**config.mk**
```make
export PLATFORM = ihp-sg13g2
export DESIGN_NAME = fetch_pc_unit
export DESIGN_NICKNAME = d
export VERILOG_FILES = /design/src/rtl/fetch_pc_unit.sv
export SDC_FILE = /design/constraint.sdc
export NUM_CORES = 1
export LEC_CHECK = 0
export BUFFER_PORTS_ARGS = -buffer_cell sg13g2_buf_1
export CAP_MARGIN = 25
export CORE_MARGIN = 20
export CORE_UTILIZATION = 35
export CTS_CLUSTER_SIZE = 8
export DETAILED_ROUTE_END_ITERATION = 16
export SLEW_MARGIN = 5
export SYNTH_ARGS = -nofsm -noshare
export SYNTH_HDL_FRONTEND = slang
export SYNTH_SLANG_ARGS = --single-unit
```
**constraint.sdc**
```tcl
create_clock -name clk -period 3.05 [get_ports clk]
set_input_delay 0.61 -clock clk [delete_from_list [all_inputs] [get_ports clk]]
set_output_delay 0.61 -clock clk [all_outputs]
set_load 0.05 [all_outputs]
```
**src/rtl/fetch_pc_unit.sv**
```systemverilog
`default_nettype none
// ============================================================================
// Module      : fetch_pc_unit
// Description : Instruction-fetch and PC-sequencing stage. Holds the PC,
//               fetches instructions over a req/ack handshake, presents the
//               instruction (plus opcode/funct) to the decoder, computes the
//               next PC from Branch/Jump/JumpReg/zero and counts retired
//               instructions.
// Ports       : clk, rst_n            - clock, async active-low reset
//               o_imem_req/addr       - fetch request and address (= pc)
//               i_imem_ack/rdata      - fetch acknowledge and instruction word
//               o_instr/opcode/funct  - current instruction and decode fields
//               o_instr_valid         - instruction valid and executing
//               i_exec_done           - commit next PC
//               i_branch/jump/jump_reg/zero/rs_data - next-PC controls
//               o_pc/o_pc_plus4       - current PC and pc+4 (link value)
//               o_misaligned_err      - sticky misaligned jr target flag
//               o_instr_count         - retired instruction counter
// Revision    : 1.0 - initial release
// ============================================================================
module fetch_pc_unit #(
    parameter logic [31:0] RESET_PC = 32'h0040_0000
) (
    input  logic        clk,
    input  logic        rst_n,
    output logic        o_imem_req,
    output logic [31:0] o_imem_addr,
    input  logic        i_imem_ack,
    input  logic [31:0] i_imem_rdata,
    output logic [31:0] o_instr,
    output logic [5:0]  o_opcode,
    output logic [5:0]  o_funct,
    output logic        o_instr_valid,
    input  logic        i_exec_done,
    input  logic [1:0]  i_branch,
    input  logic        i_jump,
    input  logic        i_jump_reg,
    input  logic        i_zero,
    input  logic [31:0] i_rs_data,
    output logic [31:0] o_pc,
    output logic [31:0] o_pc_plus4,
    output logic        o_misaligned_err,
    output logic [31:0] o_instr_count
);

    typedef enum logic [1:0] {
        S_RESET = 2'd0,
        S_FETCH = 2'd1,
        S_ISSUE = 2'd2
    } state_t;

    state_t      r_state;
    state_t      w_next_state;

    logic [31:0] r_pc;
    logic [31:0] r_instr;
    logic        r_instr_valid;
    logic        r_imem_req;
    logic        r_misaligned_err;
    logic [31:0] r_instr_count;

    logic        w_fetch_done;
    logic        w_commit;
    logic [31:0] w_pc_plus4;
    logic [31:0] w_br_off;
    logic        w_br_taken;
    logic [31:0] w_next_pc;
    logic        w_jr_misaligned;

    // Handshake events only count in their own state; everything else ignored.
    assign w_fetch_done = (r_state == S_FETCH) && i_imem_ack;
    assign w_commit     = (r_state == S_ISSUE) && i_exec_done;

    assign w_pc_plus4      = r_pc + 32'd4;
    assign w_br_off        = {{14{r_instr[15]}}, r_instr[15:0], 2'b00};
    assign w_br_taken      = ((i_branch == 2'b01) &&  i_zero) ||
                             ((i_branch == 2'b10) && !i_zero);
    assign w_jr_misaligned = i_jump_reg && (i_rs_data[1:0] != 2'b00);

    // Next-PC select: jr beats j beats a taken branch beats sequential.
    always_comb begin
        w_next_pc = w_pc_plus4;
        if (i_jump_reg) begin
            w_next_pc = {i_rs_data[31:2], 2'b00};
        end else if (i_jump) begin
            w_next_pc = {w_pc_plus4[31:28], r_instr[25:0], 2'b00};
        end else if (w_br_taken) begin
            w_next_pc = w_pc_plus4 + w_br_off;
        end
    end

    // ------------------------------------------------------------------
    // FSM
    // ------------------------------------------------------------------
    always_ff @(posedge clk or negedge rst_n) begin
        if (!rst_n) begin
            r_state <= S_RESET;
        end else begin
            r_state <= w_next_state;
        end
    end

    always_comb begin
        w_next_state = r_state;
        case (r_state)
            S_RESET: w_next_state = S_FETCH;
            S_FETCH: if (w_fetch_done) w_next_state = S_ISSUE;
            S_ISSUE: if (w_commit)     w_next_state = S_FETCH;
            default: w_next_state = S_RESET;
        endcase
    end

    // ------------------------------------------------------------------
    // Datapath registers. imem_req and instr_valid are registered copies
    // of the next state so they switch on the same edge as the FSM.
    // Control inputs are only looked at under w_commit, so X on them in
    // other cycles cannot leak into state.
    // ------------------------------------------------------------------
    always_ff @(posedge clk or negedge rst_n) begin
        if (!rst_n) begin
            r_pc             <= RESET_PC;
            r_instr          <= 32'd0;
            r_instr_valid    <= 1'b0;
            r_imem_req       <= 1'b0;
            r_misaligned_err <= 1'b0;
            r_instr_count    <= 32'd0;
        end else begin
            r_imem_req    <= (w_next_state == S_FETCH);
            r_instr_valid <= (w_next_state == S_ISSUE);
            if (w_fetch_done) begin
                r_instr <= i_imem_rdata;
            end
            if (w_commit) begin
                r_pc          <= w_next_pc;
                r_instr_count <= r_instr_count + 32'd1;
                if (w_jr_misaligned) begin
                    r_misaligned_err <= 1'b1;
                end
            end
        end
    end

    assign o_imem_req       = r_imem_req;
    assign o_imem_addr      = r_pc;
    assign o_instr          = r_instr;
    assign o_opcode         = r_instr[31:26];
    assign o_funct          = r_instr[5:0];
    assign o_instr_valid    = r_instr_valid;
    assign o_pc             = r_pc;
    assign o_pc_plus4       = w_pc_plus4;
    assign o_misaligned_err = r_misaligned_err;
    assign o_instr_count    = r_instr_count;

endmodule
`default_nettype wire

```
==> impl_results.md, run 1 <==
- Cell taking the most area after synthesis: dfrbpq_1
- Max-fanout violation count: 1
- Setup crit end: o_pc_plus4[29]
- Register area: 4759 um^2
- Die H: 232.7 um
- Tapcells: 0
- Slew @ Worst Pin: 0.3796 ns
- Seq/Total Area, Yosys: 36.58%
- CP Class: register to output pin
- Vias in the first global route: 7,002
- Reg-to-Reg End: o_imem_addr[16]
- # fillers: 2,342
- Fin crit share: 96.49%
- Vias: 7,081
- Most used flip-flop cell after synthesis: dfrbpq_1
- Rows: 50
- Final setup vio count: 0
- Share of cells above drive strength 1: 6.203%
- Placer Congestion: 0.5756
- Critical Path, Cell by Cell: and4_2, nand4_1, buf_2, nor4_2, buf_2, nand4_1, or3_1, inv_1, nand3_1, nor4_2, xnor2_1, buf_2, buf_8
- Placeable Area: 36,380 um^2
- Max Cap Viol: 0
- Initial Util: 35.71%
- Arr. time, crit path: 2.33 ns
- RR Startpoint: o_imem_addr[2]
- Critical Path Most Common Cell: buf_2
- Worst path depth: 13
- Pin count of the biggest net entering global routing: 17
- Setup crit start: o_imem_addr[2]
- Pleak: 1366 nW
- Pins over their slew limit: 0
- # port buffers: 241
- Die ar.: 54,130 um^2
- Hold Fails Final Rpt: 0
- Synth-to-layout area growth: 19.78%
- R2R setup slack: 0.15 ns
- Clock Skew: 0.01714 ns
- Peak supply drop: 10,170 uV
- Nets: 1,253
- DRT Wirelength: 35.51 mm
- Initial antenna violation count: 0
- Finished layout cell area: 15,560 um^2
- Clock transition at path regs: 0.03 ns
- Register bit total from synthesis: 97
- Gate Count Post-Synth: 906
- Synth area leaders: dfrbpq_1 (37%), o21ai_1 (6.9%), mux2_1 (6.3%), xnor2_1 (5.9%), nand2_1 (5.5%)
- Diode count: 0
- Crit path launch type: register
- RSZ-0062 raised after global routing: yes
- Drt wl/cell: 29.76 um
- Root buffer cell: buf_8
- Total grt overflow: 0
- Mean post-synth cell area: 14.34 um^2
- Maximum clock insertion buffer count: 2
- Initial DRC count: 406
- CTS Hold Buffers Added: 0
- Total GRT Usage: 8.482%
- Total iterations of the first detailed-routing run: 5
- Post-DR vias/cell: 5.935
- Top-area cell type share of the netlist area: 36.58%
- Status: finished with violations
- Mapped Area: 12,990 um^2
- CP Buf/Inv Count: 5
- Horiz. Die Dim: 232.7 um
- CP delay by family, top: simple AND/OR/NAND/NOR gates
- Global-route wire length before repair: 52.04 mm
- Wire length on Metal2: 18.56 mm
- Worst path required time: 2.44 ns
- CP peak stage delay: 0.22 ns
- Clock latency on the worst-skew pair: 0.31 ns
- Placed cell areas: 14,420 um^2
- Failing checks: max-fanout violations
- Total clock buffers created by CTS: 17
- Placed insts: 1,123
- Hold Path Class: register to register
- Final non-filler cell total: 1,193
- CP Max Fanout: 6
- WL Metal3: 15.92 mm
- Cell Pwr Density: 517.4 nW/um^2
- Slowest CP cell: dfrbpq_2
- HPWL Detailed: 28.93 mm
- Maximum operating frequency: 0.3398 GHz
- Post-route minimum period: 2.943 ns
- Most frequent cells after synthesis: nand2_1 (99), o21ai_1 (99), dfrbpq_1 (97), buf_1 (87), nor2_1 (54)
- Total I/O pin count: 248
- Footprint of the multi-input gates: 6710 um^2
- Post-DRT Antenna Nets: 0
- CTS Sinks: 97
- WL Metal4: 1.030 mm
- Worst setup EP type: output pin
- Synth Warn #: 1
- H-Tree Depth: 4
- # DRC: 0
- CTS tree: done
- Library cells used by synthesis: 38
- Setup_tns: 0 ns
- Rel. slew slack: 84.86%
- R2r worst-path depth: 16
## layer usage
metal / GRT usage, % / part of all wire, %
Metal2: 21.11 / 52
Metal3: 13.54 / 45
Metal4: 0.08850 / 2.9
Metal5: 0 / 0
## per-stage QoR
step	utilization, %	total power (W)	setup WS (ns)	hold slack [ns]
after floorplan	-	0.005879	0.001644	0.3013
after global placement	39.63	0.006734	-0.006557	0.2683
after detailed placement	39.63	0.006774	-0.02420	0.2707
after CTS	42.03	0.008039	0.001183	0.2797
after global routing	42.77	0.008486	-0.08781	0.3032
final	42.77	0.008051	0.1071	0.2759
## sequential cells by signal (all words and copies together) (netlist names)
name,flops
o_instr,32
o_instr_count,32
o_imem_addr,30
o_instr_valid,1
o_misaligned_err,1
r_state,1
## cell families after synthesis
group	after synthesis	share of synthesized area [%]
and+or+nand+nor	329	22.67
other	1	0.05587
AOI/OAI and AO/OA	183	13.84
xor gates and xnor gates	75	8.380
buffers and inverters	175	11.90
DFF	97	36.58
muxes	46	6.579
## layout make-up
cell class / count / area share [%]
multi-input combinational: 633 / 43.12
clock buffer: 17 / 4.816
tie: 6 / 0.2799
clock inverter: 15 / 0.5247
inverter: 57 / 2.099
timing repair buffer: 368 / 18.58
sequential: 97 / 30.59
## what timing repair did
action | in CTS | in global routing
pin swaps | 5 | 22
setup endpoints to repair | 5 | 24
setup buffers | 4 | 34
endpoints found under the hold margin | 0 | 0
resized for setup | 3 | 6
## worst min-delay path, cell delays in order, from the launching register on
cell,delay (ns)
dfrbpq_1,0.17
inv_1,0.03
o21ai_1,0.04
## where the power goes
part / switching, W / internal [W] / total (W)
clock: 0.000430 / 0.000800 / 0.00123
sequential: 0.000352 / 0.00230 / 0.00266
combinational: 0.00290 / 0.00127 / 0.00416
total: 0.00368 / 0.00437 / 0.00805
## layout by cell type (no fill, tap or decap), types with 5 or more instances in the layout
master      n
nor4_1      8
a21o_1      7
buf_8      13
nor2b_1     8
nor2_2      5
buf_1     346
o21ai_1    99
xnor2_1    53
a22oi_1    23
nor4_2      6
and4_1      5
nand2b_1   17
dfrbpq_1   93
a21oi_1    41
nor2_1     53
inv_2       9
buf_16     16
a221oi_1   12
mux2_1     45
and3_1      5
xor2_1     22
nand3_1    45
nor3_1     32
nand4_1    11
inv_1      63
or2_1       5
tielo       6
and2_1     11
nand2_1    99
nor3_2      5
buf_2       9
## worst min-delay path by stage
| stage | startpoint | end | cells after the start |
|---|---|---|---|
| 3_5_place_dp | o_misaligned_err | o_misaligned_err | 2 |
| 3_3_place_gp | o_misaligned_err | o_misaligned_err | 2 |
| 6_report | o_misaligned_err | o_misaligned_err | 2 |
| 2_1_floorplan | o_imem_addr[22] | o_imem_addr[22] | 2 |
| 4_1_cts | o_misaligned_err | o_misaligned_err | 2 |
| 5_1_grt | o_instr_count[30] | o_instr_count[30] | 1 |
Note: power is estimated with default switching activity, not from simulation.
==> run 2, diff against run 1 <==
--- a/config.mk
+++ b/config.mk
@@ -5,6 +5,7 @@
 export SDC_FILE = /design/constraint.sdc
 export NUM_CORES = 1
 export LEC_CHECK = 0
+export ABC_AREA = 1
 export BUFFER_PORTS_ARGS = -buffer_cell sg13g2_buf_1
 export CAP_MARGIN = 25
 export CORE_MARGIN = 20
==> impl_results.md, run 2 <==
- Top-area cell type share of the netlist area: 41.79%
- Crit path launch type: register
- RSZ-0062 raised after global routing: yes
- Vias in the first global route: 6,816
- Die ar.: 48,510 um^2
- Hold Path Class: register to register
- Tapcells: 0
- Final Core Density: 51.48%
- Share of cells above drive strength 1: 13.15%
- Combinational family with the most area after synthesis: simple AND/OR/NAND/NOR gates
- Clock latency on the worst-skew pair: 0.30 ns
- Horiz. Die Dim: 220.2 um
- Placeable Area: 31,300 um^2
- Global-route wire length before repair: 49.86 mm
- Worst setup EP type: output pin
- H-Tree Depth: 4
- Slew @ Worst Pin: 0.5097 ns
- Seq/Total Area, Yosys: 41.79%
- Post-DRT Antenna Nets: 0
- Clock transition at path regs: 0.03 ns
- Flop pwr share: 28.7%
- Total I/O pin count: 248
- Final Hold Slack: 0.2818 ns
- Overall power: 0.008877 W
- Pin count of the biggest net entering global routing: 17
- Commonest non-fill, non-tap cell in the layout: buf_1
- CP Max Fanout: 3
- Total GRT Usage: 9.226%
- Pleak: 1035 nW
- Commonest cells after routing, fill and taps aside: buf_1 (488), inv_1 (117), dfrbpq_1 (93)
- DRT Wirelength: 35.06 mm
- Placer Congestion: 0.5594
- Clk pwr share: 13.7%
- Root buffer cell: buf_8
- Worst path required time: 2.44 ns
- CP Class: register to output pin
- Initial DRC count: 336
- Finished layout cell area: 16,110 um^2
- Most used flip-flop cell after synthesis: dfrbpq_1
- Vias: 7,126
- Rel. slew slack: 79.67%
- Post-route minimum period: 3.597 ns
- Diode count: 0
- Most frequent cells after synthesis: inv_1 (112), dfrbpq_1 (97), nand2_1 (88), nor2_1 (76), buf_1 (74)
- Post-synthesis compound-gate area fraction: 14.15%
- Pins over their slew limit: 0
- Rows: 46
- Status: finished with violations
- Synth Warn #: 1
- Max-fanout violation count: 1
- Placement Setup Slack: -0.1600 ns
- Clock Skew: 0.004980 ns
- HPWL Detailed: 27.05 mm
- Part of the power in combinational logic: 57.6%
- Nets: 1,383
- Count leader, synth: inv_1
- Initial Util: 36.33%
- Total clock buffers created by CTS: 17
- Gate Count Post-Synth: 833
- Post-DR vias/cell: 5.386
- CTS Hold Buffers Added: 0
- Initial antenna violation count: 0
- # DRC: 0
- Maximum operating frequency: 0.2780 GHz
- Critical Path Most Common Cell: buf_1
- Final setup vio count: 25
- Drt wl/cell: 26.50 um
- Arr. time, crit path: 2.99 ns
- # port buffers: 241
- Die H: 220.2 um
- Register bit total from synthesis: 97
- Peak supply drop: 10,800 uV
- Sw frac: 45.56%
- Max Cap Viol: 0
- Total iterations of the first detailed-routing run: 5
- Synth-to-layout area growth: 41.71%
- Pint: 0.004831 W
- Post-synthesis simple-gate area fraction: 21.27%
- Placed cell areas: 13,860 um^2
- Mean post-synth cell area: 13.65 um^2
- Fin crit share: 117.9%
- Cell taking the most area after synthesis: dfrbpq_1
- Final worst-path setup slack: -0.5473 ns
- Synth area leaders: dfrbpq_1 (42%), xnor2_1 (7.3%), nand2_1 (5.6%), inv_1 (5.4%), a21oi_1 (5.3%)
- Maximum clock insertion buffer count: 2
- CP peak stage delay: 0.18 ns
- CTS tree: done
- Cell Pwr Density: 550.9 nW/um^2
- Mapped Area: 11,370 um^2
- NetSw: 0.004044 W
- Hold Fails Final Rpt: 0
- CTS Sinks: 97
- Library cells used by synthesis: 33
- Multiplexer share of the synthesized area: 2.234%
- Failing checks: max-fanout violations, negative setup slack
- Post-synthesis xor/xnor area fraction: 9.447%
- Slowest CP cell: dfrbpq_2
- Total grt overflow: 0
run 2: cell count changes after synthesis, moves of 22 or more:
cell and change:
a21oi_1 +26, nor2_1 +22, o21ai_1 -34, nor3_1 -29, inv_1 +61, mux2_1 -31
run 2: layout make-up:
type                    count  area, um^2
inverters                 119       693.1
tie cells                   6       43.55
fillers                  1880       15180
clock buffers              17       749.3
clock inverters            15       81.65
multi-input cells         539        5583
flip-flops and latches     97        4759
repair buffers            530        4204
run 2: per-stage QoR:
step	TNS, ns	cells
after floorplan	-6.794	838
after global placement	-0.2209	1140
after detailed placement	-1.047	1140
after CTS	-6.316	1260
after global routing	-18.90	1323
final	-9.849	1323
run 2: final timing paths:
path | startpoint | to | slack (ns) | cells past startpoint
max in group asynchronous | rst_n | o_instr_count[22] | 1.68 | 4
min | o_instr_count[31] | o_instr_count[31] | 0.28 | 1
min reg2reg | o_instr_count[31] | o_instr_count[31] | 0.28 | 1
max reg2reg | o_imem_addr[4] | o_imem_addr[31] | -0.54 | 46
min in group asynchronous | rst_n | o_instr[10] | 0.70 | 2
max | o_imem_addr[4] | o_pc_plus4[16] | -0.55 | 31
run 2: routing by layer:
metal   global-route usage, %  part of all wire (%)  wire length, um
Metal3                  14.37                    43            14940
Metal5                      0                  0.14               49
Metal4                 0.3106                   3.9             1373
Metal2                  23.25                    53            18700
run 2: cell families after synthesis:
kind of cell              Yosys count
DFF                                97
muxes                              14
AOI/OAI and AO/OA                 163
xor gates and xnor gates           74
and+or+nand+nor                   288
buffers and inverters             196
other                               1
run 2: what timing repair did:
action                     in CTS  in global routing
gates resized for setup        36                 48
setup buffers                 130                152
setup endpoints to repair      14                 32
pin swaps                      20                 53
run 2: worst max-delay path: cells and delay by family, from the launching register on:
kind | cells | cell delay [ns]
AND/OR/NAND/NOR | 9 | 0.85
XOR/XNOR | 1 | 0.10
buffers and inverters | 21 | 1.56
flip-flops | 1 | 0.18
run 2: power by group through the flow:
stage / Clock, W / Sequential, W / Combinational (W)
floorplan: 0 / 0.00319 / 0.00251
global placement: 0 / 0.00255 / 0.00428
detailed placement: 0 / 0.00256 / 0.00433
CTS: 0.00124 / 0.00255 / 0.00463
global route: 0.00129 / 0.00260 / 0.00550
finish: 0.00121 / 0.00255 / 0.00511
==> run 3, diff against run 2 <==
--- a/config.mk
+++ b/config.mk
@@ -8,10 +8,13 @@
 export ABC_AREA = 1
 export BUFFER_PORTS_ARGS = -buffer_cell sg13g2_buf_1
 export CAP_MARGIN = 25
+export CELL_PAD_IN_SITES_DETAIL_PLACEMENT = 2
+export CELL_PAD_IN_SITES_GLOBAL_PLACEMENT = 2
 export CORE_MARGIN = 20
-export CORE_UTILIZATION = 35
+export CORE_UTILIZATION = 28
 export CTS_CLUSTER_SIZE = 8
 export DETAILED_ROUTE_END_ITERATION = 16
+export PLACE_DENSITY_LB_ADDON = 0.1
 export SLEW_MARGIN = 5
 export SYNTH_ARGS = -nofsm -noshare
 export SYNTH_HDL_FRONTEND = slang
==> impl_results.md, run 3 (synthesis gave the netlist of run 2 again) <==
- Status: finished with violations
- Failing checks: max-fanout violations, negative setup slack
- Maximum operating frequency: 0.2729 GHz
- CTS Sinks: 97
- Hold Path End: o_instr_count[21]
- Synth-to-layout area growth: 40.74%
- Final setup vio count: 21
- DRT Wirelength: 39.10 mm
- Slowest CP cell: dfrbpq_2
- Hold Path Class: register to register
- Nets: 1,352
- Global-route wire length before repair: 59.72 mm
- # DRC: 0
- Crit path launch type: register
- Total grt overflow: 0
- CP Max Fanout: 2
- R2R setup slack: -0.50 ns
- Total I/O pin count: 248
- Post-DR vias/cell: 5.165
- Placed insts: 1,172
- Clock Skew: 0.008956 ns
- Initial DRC count: 166
- Final Core Density: 40.48%
- CP Buf/Inv Count: 10
- Share of cells above drive strength 1: 14.47%
- RSZ-0062 raised after global routing: yes
- Maximum clock insertion buffer count: 2
- Fin crit share: 120.2%
- Initial Util: 28.76%
- Tapcells: 0
- CTS tree: done
- Critical Path Most Common Cell: nor2_2
- Vias in the first global route: 7,841
- Placer Congestion: 0.5711
- Finished layout cell area: 16,000 um^2
- Commonest cells after routing, fill and taps aside: buf_1 (437), inv_1 (118), dfrbpq_1 (91)
- Placeable Area: 39,530 um^2
- Setup_tns: -7.490 ns
- Pleak: 1514 nW
- Initial antenna violation count: 0
- Die H: 241.5 um
- Post-route minimum period: 3.665 ns
- CP peak stage delay: 0.19 ns
- Most used routing layer: Metal2
- Pins over their slew limit: 0
- Total GRT Usage: 9.098%
- Worst setup EP type: output pin
- Peak supply drop: 6301 uV
- Max Cap Viol: 0
- Metal2 Usage GRT: 22.65%
- Final worst-path setup slack: -0.6146 ns
- R2r worst-path depth: 45
- Rel. slew slack: 87.44%
- Final Hold Slack: 0.2899 ns
- Post-DRT Antenna Nets: 0
- Root buffer cell: buf_8
- Hold Startpoint: o_instr_count[21]
- Cell Pwr Density: 548.6 nW/um^2
- Drt wl/cell: 30.26 um
- Rows: 52
- Pin count of the biggest net entering global routing: 17
- Worst path required time: 2.44 ns
- Hold Fails Final Rpt: 0
- Max-fanout violation count: 1
- Total iterations of the first detailed-routing run: 4
- H-Tree Depth: 4
- Clock transition at path regs: 0.03 ns
- CP Class: register to output pin
- Arr. time, crit path: 3.05 ns
- HPWL Detailed: 30.82 mm
- Vias: 6,673
- Metal4 usage in global routing: 0.09752%
- RR Startpoint: o_imem_addr[4]
- Placed cell areas: 14,100 um^2
- Clock latency on the worst-skew pair: 0.31 ns
- # port buffers: 241
- Total clock buffers created by CTS: 17
- Hold path depth: 1
- CP delay by family, top: simple AND/OR/NAND/NOR gates
- Horiz. Die Dim: 241.5 um
- Final non-filler cell total: 1,292
- Commonest non-fill, non-tap cell in the layout: buf_1
- Diode count: 0
- Metal3 usage: 14.53%
- Reg-to-Reg End: o_imem_addr[31]
- Slew @ Worst Pin: 0.3150 ns
- Die ar.: 58,330 um^2
[run 3: cell count changes in the layout (fill, tap and decap cells not counted), sizes merged]
cell	change
buf	-31
[run 3: per-layer routing]
metal	share of wire, %	wire length, um
Metal5	0	0
Metal3	44	17290
Metal2	55	21430
Metal4	0.97	381
[run 3: cell type report]
class / count / area (um^2)
clock buffers: 17 / 749.3
clock inverters: 15 / 81.65
fillers: 2835 / 23530
inverters: 119 / 702.2
multi-input cells: 539 / 5561
flip-flops and latches: 97 / 4763
tie cells: 6 / 43.55
repair buffers: 499 / 4102
[run 3: worst reg2reg max path: cells and delay by family, from the launching register on]
| family | cells | stage delay, ns |
|---|---|---|
| simple gates | 26 | 2.02 |
| buf+inv | 18 | 1.09 |
| xor+xnor | 1 | 0.14 |
| flops | 1 | 0.19 |
[run 3: worst max-delay path by stage]
stage | startpoint | endpoint | slack, ns | cells past startpoint
global placement | o_imem_addr[4] | o_pc_plus4[31] | -0.18 | 33
finish | o_imem_addr[4] | o_pc_plus4[30] | -0.61 | 32
CTS | o_imem_addr[3] | o_pc_plus4[31] | -0.60 | 33
detailed placement | o_imem_addr[4] | o_pc_plus4[31] | -0.32 | 33
floorplan | o_imem_addr[2] | o_imem_addr[31] | -0.66 | 40
global route | o_imem_addr[4] | o_pc_plus4[30] | -0.93 | 32
[run 3: what timing repair did]
action | 4_1_cts | 5_1_grt
pin swaps | 16 | 41
gates resized for setup | 42 | 63
setup buffers | 118 | 40
setup endpoints to repair | 19 | 37
hold buffers | 0 | 0
[run 3: power breakdown]
group,switching (W),internal (W)
combinational,0.00332,0.00165
sequential,0.000254,0.00230
clock,0.000462,0.000801
[run 3: stage by stage]
| stage | total power [W] | setup WS [ns] |
|---|---|---|
| 5_1_grt | 0.009357 | -0.9291 |
| 3_5_place_dp | 0.007120 | -0.3175 |
| 3_3_place_gp | 0.007046 | -0.1848 |
| 4_1_cts | 0.008714 | -0.6034 |
| 6_report | 0.008778 | -0.6146 |
| 2_1_floorplan | 0.005693 | -0.6635 |
